==> src/rtl/booth_mul_seq.sv <==
// Iterative radix-4 Booth multiplier: one Booth digit is retired per cycle into
// a 2*WIDTH+2 bit accumulator. Operands arrive and the product leaves over valid/ready handshakes.
module booth_mul_seq #(
    parameter int WIDTH = 8
) (
    input  logic                 clk_i,
    input  logic                 rst_i,
    input  logic                 in_valid_i,
    output logic                 in_ready_o,
    input  logic [WIDTH-1:0]     a_i,
    input  logic [WIDTH-1:0]     b_i,
    input  logic                 unsigned_i,
    input  logic                 flush_i,
    output logic                 out_valid_o,
    input  logic                 out_ready_i,
    output logic [2*WIDTH-1:0]   result_o,
    output logic                 busy_o
);

    localparam int N  = WIDTH / 2 + 1;
    localparam int CW = $clog2(N);
    localparam int AW = 2 * WIDTH + 2;
    localparam int BW = WIDTH + 3;
    localparam logic [CW-1:0] LAST_DIGIT = CW'(N - 1);

`ifdef COMM_ASSERT
    if ((WIDTH % 2) != 0 || WIDTH < 4) begin : g_width_check
        $fatal(1, "booth_mul_seq: WIDTH must be even and >= 4");
    end
`endif

    typedef enum logic [1:0] {
        S_IDLE = 2'd0,
        S_CALC = 2'd1,
        S_DONE = 2'd2
    } state_t;

    state_t          r_state;
    state_t          w_state_nxt;
    logic [AW-1:0]   r_acc;
    logic [AW-1:0]   w_acc_nxt;
    logic [AW-1:0]   r_mcand;
    logic [AW-1:0]   w_mcand_nxt;
    logic [BW-1:0]   r_bext;
    logic [BW-1:0]   w_bext_nxt;
    logic [CW-1:0]   r_idx;
    logic [CW-1:0]   w_idx_nxt;
    logic            r_out_valid;
    logic            w_out_valid_nxt;
    logic [AW-1:0]   w_pp;
    logic            w_accept;
    logic            w_ext_a;
    logic            w_ext_b;

    assign in_ready_o  = (r_state == S_IDLE) && !rst_i;
    assign busy_o      = (r_state != S_IDLE);
    assign out_valid_o = r_out_valid;
    assign result_o    = r_acc[2*WIDTH-1:0];

    assign w_ext_a  = !unsigned_i && a_i[WIDTH-1];
    assign w_ext_b  = !unsigned_i && b_i[WIDTH-1];
    assign w_accept = in_valid_i && (r_state == S_IDLE) && !flush_i;

    // Multiplicand is pre-shifted by 2 per digit and the Booth window always sits
    // at bits [2:0] of the shifting multiplier, so no variable shifter is needed.
    always_comb begin
        w_pp = '0;
        case (r_bext[2:0])
            3'b001, 3'b010: w_pp = r_mcand;
            3'b011:         w_pp = r_mcand << 1;
            3'b100:         w_pp = -(r_mcand << 1);
            3'b101, 3'b110: w_pp = -r_mcand;
            default:        w_pp = '0;
        endcase
    end

    always_comb begin
        w_state_nxt     = r_state;
        w_acc_nxt       = r_acc;
        w_mcand_nxt     = r_mcand;
        w_bext_nxt      = r_bext;
        w_idx_nxt       = r_idx;
        w_out_valid_nxt = r_out_valid;

        case (r_state)
            S_IDLE: begin
                if (w_accept) begin
                    w_mcand_nxt = {{(AW - WIDTH){w_ext_a}}, a_i};
                    w_bext_nxt  = {w_ext_b, w_ext_b, b_i, 1'b0};
                    w_acc_nxt   = '0;
                    w_idx_nxt   = '0;
                    w_state_nxt = S_CALC;
                end
            end
            S_CALC: begin
                w_acc_nxt   = r_acc + w_pp;
                w_mcand_nxt = r_mcand << 2;
                w_bext_nxt  = r_bext >> 2;
                if (r_idx == LAST_DIGIT) begin
                    w_state_nxt     = S_DONE;
                    w_out_valid_nxt = 1'b1;
                end else begin
                    w_idx_nxt = r_idx + CW'(1);
                end
            end
            S_DONE: begin
                if (out_ready_i) begin
                    w_state_nxt     = S_IDLE;
                    w_out_valid_nxt = 1'b0;
                end
            end
            default: begin
                w_state_nxt     = S_IDLE;
                w_out_valid_nxt = 1'b0;
            end
        endcase

        // Flush overrides everything, including a same-cycle accept or delivery.
        if (flush_i) begin
            w_state_nxt     = S_IDLE;
            w_out_valid_nxt = 1'b0;
            w_acc_nxt       = '0;
            w_idx_nxt       = '0;
        end
    end

    always_ff @(posedge clk_i) begin
        if (rst_i) begin
            r_state     <= S_IDLE;
            r_acc       <= '0;
            r_mcand     <= '0;
            r_bext      <= '0;
            r_idx       <= '0;
            r_out_valid <= 1'b0;
        end else begin
            r_state     <= w_state_nxt;
            r_acc       <= w_acc_nxt;
            r_mcand     <= w_mcand_nxt;
            r_bext      <= w_bext_nxt;
            r_idx       <= w_idx_nxt;
            r_out_valid <= w_out_valid_nxt;
        end
    end

endmodule

==> config.mk <==
export PLATFORM = ihp-sg13g2
export DESIGN_NAME = booth_mul_seq
export DESIGN_NICKNAME = d
export VERILOG_FILES = /design/src/rtl/booth_mul_seq.sv
export SDC_FILE = /design/constraint.sdc
export NUM_CORES = 1
export LEC_CHECK = 0
export ABC_AREA = 1
export BUFFER_PORTS_ARGS = -buffer_cell sg13g2_buf_2
export CORE_UTILIZATION = 55
export DETAILED_ROUTE_END_ITERATION = 8
export HOLD_SLACK_MARGIN = 0.02
export PLACE_DENSITY = 0.77
export SLEW_MARGIN = 20
export SYNTH_ARGS = -nofsm -noshare
export SYNTH_HDL_FRONTEND = slang
export SYNTH_SLANG_ARGS = --single-unit
export TNS_END_PERCENT = 10
==> constraint.sdc <==
create_clock -name clk_i -period 5.5 [get_ports clk_i]
set_input_delay 1.65 -clock clk_i [delete_from_list [all_inputs] [get_ports clk_i]]
set_output_delay 1.65 -clock clk_i [all_outputs]
set_load 0.02 [all_outputs]
==> results.yml, run 1 <==
sta:
  worst_pin_slew_ns: 0.354
  slew_viol_final: 0
  worst_slack_ns: 1.96
  finalSetupViolations: 0
  fanout_violations: 0
  min_period_over_period_pct: 64.4
  hold_viol: 0
  rsz0062_at_grt: "no"
  holdWs_ns: 0.300
  tns_ns: 0
  finClkSkew_ns: 0.0103
  fmax_mhz: 282
  period_minus_slack_ns: 3.54
  slew_headroom_pct: 85.9
setup_path:
  path_delay_family: "buffers and inverters"
  cp-start-kind: "primary input"
  cpMaxStageDelayCell: "buf_2"
  cpPeakStageDelay_ns: 0.11
  cp.buffers_inverters: 2
  end_kind: "output pin"
  critPathMaxFanout: 2
  arrival_ns: 1.89
  crit_type: "in -> out"
  worstPathRequired_ns: 3.85
  startpoint: "rst_i"
  r2r_start: "r_bext[1]"
  worstPathCellList: "buf_2 > nor2_1 > buf_2"
  path_common_cell: "buf_2"
place:
  gp_congestion: 0.520
  dp_hpwl_mm: 8.22
  port_buffers: 40
  place_ws_ns: 1.96
logic_synthesis:
  yosysWarnings: 1
  syn_area_sq_um: 6020
  synthMuxAreaShare_pct: 0
  syn_area_per_cell_sq_um: 13.0
  yosys_most_used_dff: "dfrbpq_1"
  synth_cell_types: 28
  netlist_instances: 464
  synth-seq-cells: 48
  synth_compound_area_share_pct: 19.9
  synth_simple_gate_area_share_pct: 27.7
  synth_comb_area_leader: "simple AND/OR/NAND/NOR gates"
  yosysSeqAreaShare_pct: 39.1
  synth_xor_area_share_pct: 5.55
outcome:
  status: "completed"
floorplanning:
  die_w_um: 140
  dieArea_sq_um: 19500
  row_count: 27
  core_area_sq_um: 10600
  io_pins: 41
  initial_core_util_pct: 56.6
  die_y_um: 140
  num_tap_cells: 0
clock_network:
  tritoncts: "built"
  clockRootBuffer: "buf_4"
  cts_hold_buf: 0
  cts_resized: 0
  htreeDepth: 3
  post-cts-setup-buffer-count: 0
  cts.sink_count: 48
  clock_latency_ns: 0.24
  cts_buffers: 9
  cts_buffer_depth: 2
  clk_pin_slew_ns: 0.04
routing:
  dr.pass1.iters: 4
  wirelength_mm: 10.2
  wl_per_cell_um: 18.4
  viasPerCell: 5.57
  num_vias: 3090
  drtAntennaViolNets: 0
  route.detailed.drc: 0
  drt_iter0_markers: 153
global_route:
  antenna_found_initial: 0
  grt_pass1_vias: 2986
  grt_pass1_wl_mm: 16.8
  grt_usage_pct: 7.39
  grt_max_degree: 9
  grt_remaining_overflow: 0
layout:
  num-fill-cells: 565
  syn_to_final_growth_pct: 13.0
  layout-drive-gt1-share_pct: 14.1
  layout_commonest_cell: "nand2_1"
  layout_common_cells: "86 x nand2_1, 68 x a21oi_1, 48 x dfrbpq_1, 48 x tiehi, 40 x buf_2"
  multiInputGateArea_sq_um: 3200
  diodes: 0
  nets: 579
  seqCellArea_sq_um: 2350
min_path:
  min_path_type: "reg -> reg"
  hold_path_startpoint: "r_bext[9]"
power_and_ir_drop:
  power_density_nw_per_um2: 108
  power_leakage_nw: 269
  ir_drop_v: 0.00343
flow_run:
  drv_cap: 0
## worst paths after layout
path	cells after the start	to	slack, ns
worst min register to register	2	r_bext[9]	0.30
worst min-delay path	2	r_bext[9]	0.30
worst max-delay path	3	in_ready_o	1.96
worst max register to register	27	r_acc[15]	2.90
## metal layers
metal   up-vias  wire (um)  GRT usage [%]
Metal4        0        314              0
Metal2     1320       5310           18.5
Metal3       61       4570           11.9
Metal1     1709          -              -
Metal5        -          0              0
## cells by family (layout without fill, tap and decap cells)
family	Yosys count	after routing
other cells	1	48
xor+xnor	23	23
compound gates	126	126
simple gates	195	195
flops	48	48
buf+inv	71	115
## cell type report
class | count | area share, %
Tie cell | 48 | 5.13
Sequential cell | 48 | 34.6
Multi-Input combinational cell | 344 | 47.0
Timing Repair Buffer | 64 | 7.90
Inverter | 42 | 3.44
Clock buffer | 9 | 1.92
## sequential cells by signal, indices dropped and copies added, names as in the netlist
register     flops
r_state          2
r_bext          10
r_acc           16
out_valid_o      1
r_mcand         16
r_idx            3
## tightest hold or removal path: stages, from the launching register on
cell and delay (ns):
dfrbpq_1 0.18, inv_1 0.03, a21oi_1 0.05
## stage by stage
stage / instances / area [sq um] / util (%) / total power [mW]
final: 555 / 6800 / 63.9 / 0.731
after global placement: 546 / 6670 / 62.7 / 0.596
after CTS: 555 / 6800 / 63.9 / 0.736
after floorplan: 511 / 6360 / - / 0.577
after global routing: 555 / 6800 / 63.9 / 0.764
after detailed placement: 546 / 6670 / 62.7 / 0.599
## report_power, final
part / switching [mW] / total [mW] / internal, mW
sequential: 0.00938 / 0.495 / 0.486
clock: 0.0763 / 0.137 / 0.0602
combinational: 0.0615 / 0.0991 / 0.0376
## synth_stat cells (4+ instances only)
master,number,share of area [%]
dfrbpq_1,48,39
a21oi_1,68,10
nand3b_1,6,1.3
nor2_2,6,1.1
buf_1,25,3.0
o21ai_1,36,5.4
xnor2_1,13,3.1
nand2_2,17,3.1
nor2b_1,7,1.1
xor2_1,10,2.4
or2_1,4,0.60
nor3_1,6,0.90
nand3_1,26,3.9
nand4_1,4,0.72
nand2_1,86,10
nand2b_1,7,1.1
a22oi_1,18,3.2
nor2_1,20,2.4
inv_1,39,3.5
Note: power is estimated with default switching activity, not from simulation.
==> inputs of run 2 (changes only) <==
--- a/config.mk
+++ b/config.mk
@@ -5,12 +5,12 @@
 export SDC_FILE = /design/constraint.sdc
 export NUM_CORES = 1
 export LEC_CHECK = 0
-export ABC_AREA = 1
+export ABC_AREA = 0
 export BUFFER_PORTS_ARGS = -buffer_cell sg13g2_buf_2
 export CORE_UTILIZATION = 55
 export DETAILED_ROUTE_END_ITERATION = 8
 export HOLD_SLACK_MARGIN = 0.02
-export PLACE_DENSITY = 0.77
+export PLACE_DENSITY = 0.75
 export SLEW_MARGIN = 20
 export SYNTH_ARGS = -nofsm -noshare
 export SYNTH_HDL_FRONTEND = slang
==> constraint.sdc (replaced) <==
create_clock -name clk_i -period 3.65 [get_ports clk_i]
set_input_delay 1.095 -clock clk_i [delete_from_list [all_inputs] [get_ports clk_i]]
set_output_delay 1.095 -clock clk_i [all_outputs]
set_load 0.02 [all_outputs]
==> results.yml, run 2 <==
logic_synthesis:
  synth_cell_types: 35
  syn_area_sq_um: 7340
  yosysWarnings: 1
  synth_top_area_share_pct: 32.0
  yosys_most_used_dff: "dfrbpq_1"
  netlist_instances: 589
  yosysSeqAreaShare_pct: 32.0
  synth.top_cells.by_area: "dfrbpq_1 32%, a21oi_1 9.3%, nor2_1 8.2%"
  yosys-top-cells-count: "83 x nor2_1, 75 x a21oi_1, 55 x nand2_1"
  synth-seq-cells: 48
  syn_area_per_cell_sq_um: 12.5
  synth_area_leader_cell: "dfrbpq_1"
  synth.most_common_cell: "nor2_1"
power_and_ir_drop:
  ir_drop_v: 0.00661
  power_density_nw_per_um2: 138
  power_leakage_nw: 347
  power_mw: 1.10
clock_network:
  tritoncts: "built"
  cts.sink_count: 48
  cts_hold_buf: 0
  clock_latency_ns: 0.23
  cts_buffers: 9
  htreeDepth: 3
  cts_resized: 0
  clockRootBuffer: "buf_4"
  cts_buffer_depth: 2
  post-cts-setup-buffer-count: 0
  clk_pin_slew_ns: 0.05
routing:
  dr.pass1.iters: 5
  num_vias: 4346
  wirelength_mm: 15.1
  route.detailed.drc: 0
  drtAntennaViolNets: 0
  viasPerCell: 6.50
  wl_per_cell_um: 22.6
  drt_iter0_markers: 340
floorplanning:
  row_count: 30
  num_tap_cells: 0
  core_area_sq_um: 13100
  initial_core_util_pct: 56.2
  die_y_um: 151
  dieArea_sq_um: 22700
  die_w_um: 151
  io_pins: 41
sta:
  holdWs_ns: 0.309
  period_minus_slack_ns: 3.09
  rsz0062_at_grt: "no"
  slew_headroom_pct: 80.5
  finalSetupViolations: 0
  slew_viol_final: 0
  hold_viol: 0
  min_period_over_period_pct: 84.7
  fanout_violations: 0
  tns_ns: 0
  fmax_mhz: 323
  worst_pin_slew_ns: 0.489
  finClkSkew_ns: 0.00892
  worst_slack_ns: 0.557
layout:
  top_regs: "r_acc x16, r_mcand x16, r_bext x10"
  layout-drive-gt1-share_pct: 8.37
  nets: 693
  num-fill-cells: 734
  layout_common_cells: "83 x nor2_1, 75 x a21oi_1, 55 x nand2_1"
  syn_to_final_growth_pct: 8.11
  diodes: 0
  layout_commonest_cell: "nor2_1"
setup_path:
  arrival_ns: 3.19
  cpMaxStageDelayCell: "xnor2_1"
  rrSetupSlack_ns: 0.56
  critPathMaxFanout: 8
  path_delay_family: "compound AO/OA/AOI/OAI gates"
  end_kind: "register"
  cp.buffers_inverters: 1
  cpPeakStageDelay_ns: 0.35
  worstPathRequired_ns: 3.74
  worstPathCellList: "buf_1 > xnor2_1 > nor4_1 > nor4_2 > nor2_1 > a22oi_1 > a221oi_1 > o21ai_1 > a21oi_1 > nor4_2 > nand2_2 > a221oi_1 > nor2b_1 > xor2_1 > a21oi_1 > nor3_1"
  cp-start-kind: "register"
  crit_type: "reg -> reg"
global_route:
  grt_max_degree: 9
  grt_remaining_overflow: 0
  antenna_found_initial: 0
  grt_usage_pct: 9.39
  grt_pass1_vias: 4043
  grt_pass1_wl_mm: 25.1
outcome:
  status: "completed"
flow_run:
  drv_cap: 0
place:
  place_ws_ns: 0.624
  gp_congestion: 0.522
  dp_hpwl_mm: 12.0
  port_buffers: 40
min_path:
  min_path_type: "reg -> reg"
run 2: changes by cell type in the layout (fill, tap and decap cells not counted), moves of 12 or more:
cell and delta:
nor2_1 +63, nand2_1 -31, buf_1 +23, nand2_2 -15, o21ai_1 +15, a22oi_1 +14
nand3_1 -12
run 2: per-layer routing:
| metal | vias to the layer above | wire, um | track usage [%] | part of all wire [%] |
|---|---|---|---|---|
| Metal5 | - | 26 | 0 | 0.17 |
| Metal4 | 3 | 1330 | 0.571 | 8.8 |
| Metal3 | 224 | 6190 | 13.7 | 41 |
| Metal2 | 1930 | 7600 | 24.6 | 50 |
| Metal1 | 2189 | - | - | - |
run 2: final cells by class:
class	instances	area [sq um]	share of cell area, %
Multi-Input combinational cell	448	4240	53.5
Inverter	29	158	1.99
Tie cell	48	348	4.39
Timing Repair Buffer	87	704	8.87
Clock buffer	9	131	1.65
Sequential cell	48	2350	29.6
run 2: metrics by stage:
| stage | utilization [%] | area (sq um) | std cells |
|---|---|---|---|
| final | 60.7 | 7930 | 669 |
| after global routing | 60.7 | 7930 | 669 |
| after CTS | 60.7 | 7930 | 669 |
| after detailed placement | 59.7 | 7800 | 660 |
| after global placement | 59.7 | 7800 | 660 |
| after floorplan | - | 7680 | 636 |
run 2: cells by family after synthesis:
| group | synth area share (%) |
|---|---|
| compound gates | 24.6 |
| xor+xnor | 2.37 |
| buf+inv | 10.1 |
| flops | 32.0 |
| mux | 0.495 |
| other cells | 0.0989 |
| simple gates | 30.3 |
run 2: worst register-to-register path: stages, from the launching register on:
cell and delay, ns:
dfrbpq_1 0.23, buf_1 0.18, xnor2_1 0.35, nor4_1 0.12, nor4_2 0.18, nor2_1 0.07, a22oi_1 0.17, a221oi_1 0.15
o21ai_1 0.29, a21oi_1 0.15, nor4_2 0.23, nand2_2 0.11, a221oi_1 0.19, nor2b_1 0.19, xor2_1 0.13, a21oi_1 0.09
nor3_1 0.12
run 2: final timing paths:
| check | startpoint | endpoint | cells past startpoint |
|---|---|---|---|
| worst max-delay path | r_bext[0] | r_acc[14] | 16 |
| worst min-delay path | r_bext[7] | r_bext[7] | 2 |
| worst max register to register | r_bext[0] | r_acc[14] | 16 |
| worst min register to register | r_bext[7] | r_bext[7] | 2 |
run 2: report_power, final:
| group | internal (mW) | total (mW) | switching, mW |
|---|---|---|---|
| Clock | 0.0909 | 0.210 | 0.119 |
| Combinational | 0.0507 | 0.151 | 0.100 |
| Sequential | 0.726 | 0.736 | 0.00978 |
| Total | 0.867 | 1.10 | 0.229 |
==> inputs of run 3 (changes only) <==
--- a/config.mk
+++ b/config.mk
@@ -5,12 +5,12 @@
 export SDC_FILE = /design/constraint.sdc
 export NUM_CORES = 1
 export LEC_CHECK = 0
-export ABC_AREA = 0
+export ABC_AREA = 1
 export BUFFER_PORTS_ARGS = -buffer_cell sg13g2_buf_2
-export CORE_UTILIZATION = 55
+export CORE_UTILIZATION = 54
 export DETAILED_ROUTE_END_ITERATION = 8
 export HOLD_SLACK_MARGIN = 0.02
-export PLACE_DENSITY = 0.75
+export PLACE_DENSITY = 0.79
 export SLEW_MARGIN = 20
 export SYNTH_ARGS = -nofsm -noshare
 export SYNTH_HDL_FRONTEND = slang
==> constraint.sdc (replaced) <==
create_clock -name clk_i -period 2.6 [get_ports clk_i]
set_input_delay 0.78 -clock clk_i [delete_from_list [all_inputs] [get_ports clk_i]]
set_output_delay 0.78 -clock clk_i [all_outputs]
set_load 0.02 [all_outputs]
==> results.yml, run 3 (synthesized netlist as in run 1, its figures left out) <==
setup_path:
  crit_type: "reg -> reg"
  cpPeakStageDelay_ns: 0.20
  cp-start-kind: "register"
  path_common_cell: "inv_1"
  critPathMaxFanout: 4
  cpMaxStageDelayCell: "dfrbpq_1"
  worstPathRequired_ns: 2.70
  arrival_ns: 2.47
  end_kind: "register"
layout:
  top_regs: "r_acc x16, r_mcand x16, r_bext x10"
  layout_commonest_cell: "nand2_1"
  finalInstanceArea_sq_um: 6930
  diodes: 0
  layout_common_cells: "86 x nand2_1, 68 x a21oi_1, 48 x tiehi"
  num-fill-cells: 592
  nets: 594
  layout-drive-gt1-share_pct: 15.3
  syn_to_final_growth_pct: 15.2
sta:
  slew_viol_final: 0
  finClkSkew_ns: 0.00441
  fmax_mhz: 422
  hold_viol: 0
  fanout_violations: 0
  period_minus_slack_ns: 2.37
  min_period_over_period_pct: 91.1
  slew_headroom_pct: 88.6
  finalSetupViolations: 0
  worst_pin_slew_ns: 0.287
power_and_ir_drop:
  ir_drop_v: 0.00201
  power.internal_mw: 1.24
  p_switching_mw: 0.308
  power_density_nw_per_um2: 223
  power_mw: 1.55
  seqPwrFrac_pct: 67.8
  clockPowerShare_pct: 18.2
  combinationalPowerShare_pct: 14.0
  swShare_pct: 19.9
  power_leakage_nw: 264
routing:
  wl_per_cell_um: 18.7
  num_vias: 3163
  dr.pass1.iters: 4
  drtAntennaViolNets: 0
  viasPerCell: 5.55
  drt_iter0_markers: 181
  wirelength_mm: 10.7
  route.detailed.drc: 0
global_route:
  antenna_found_initial: 0
  grt_pass1_vias: 3003
  grt_usage_pct: 7.67
  grt_pass1_wl_mm: 17.7
  grt_max_degree: 9
  grt_remaining_overflow: 0
clock_network:
  htreeDepth: 3
  cts_buffers: 9
  tritoncts: "built"
  cts.sink_count: 48
  clockRootBuffer: "buf_4"
  clock_latency_ns: 0.23
  clk_pin_slew_ns: 0.05
  cts_buffer_depth: 2
floorplanning:
  dieArea_sq_um: 19800
  core_area_sq_um: 10700
  die_w_um: 141
  num_tap_cells: 0
  row_count: 27
  die_y_um: 141
  io_pins: 41
  initial_core_util_pct: 56.1
place:
  dp_hpwl_mm: 8.50
  port_buffers: 40
  gp_congestion: 0.500
  placed_cell_area_sq_um: 6680
outcome:
  status: "completed"
min_path:
  min_path_type: "reg -> reg"
flow_run:
  drv_cap: 0
-- run 3: metrics by stage --
stage	setup WS, ns	setup TNS (ns)	std cells	hold WS (ns)	utilization, %
finish	0.232	0	570	0.298	64.6
global route	-0.0151	-0.0151	570	0.312	64.6
CTS	0.0933	0	557	0.296	63.5
detailed placement	0.124	0	548	0.282	62.3
global placement	0.238	0	548	0.285	62.3
floorplan	0.470	0	511	0.266	-
-- run 3: cell type report --
| cell class | instances | area, sq um | share of cell area (%) |
|---|---|---|---|
| clock buffers | 9 | 131 | 1.88 |
| multi-input cells | 344 | 3200 | 46.1 |
| flip-flops and latches | 48 | 2360 | 34.1 |
| repair buffers | 79 | 657 | 9.48 |
| inverters | 42 | 240 | 3.46 |
| tie cells | 48 | 348 | 5.03 |
-- run 3: power groups by stage --
stage	Sequential (mW)	Clock (mW)	Combinational [mW]
after floorplan	1.05	0	0.171
after global placement	1.06	0	0.203
after detailed placement	1.06	0	0.209
after CTS	1.05	0.296	0.210
after global routing	1.05	0.327	0.245
final	1.05	0.282	0.216
-- run 3: worst paths after layout --
kind	depth (start not counted)	slack [ns]	end	start
setup / recovery	26	0.23	r_acc[15]	r_mcand[2]
hold / removal	2	0.30	r_bext[9]	r_bext[9]
setup reg to reg	26	0.23	r_acc[15]	r_mcand[2]
hold reg to reg	2	0.30	r_bext[9]	r_bext[9]
-- run 3: per-layer routing --
metal	GRT usage, %	wire, um
Metal3	11.4	4280
Metal2	20.4	5770
Metal5	0	0
Metal4	0	610
-- run 3: worst max-delay path: cells and delay by family (launching register included) --
family,cells,cell delay (ns)
AO/OA/AOI/OAI,3,0.33
XOR/XNOR,1,0.12
buffers and inverters,6,0.36
flip-flops,1,0.20
AND/OR/NAND/NOR,16,1.23
-- run 3: timing repair --
action / 4_1_cts / 5_1_grt
setup buffers: 0 / 13
endpoints found under the setup margin: 0 / 3
gates resized for setup: 0 / 8
hold buffers: 0 / 0
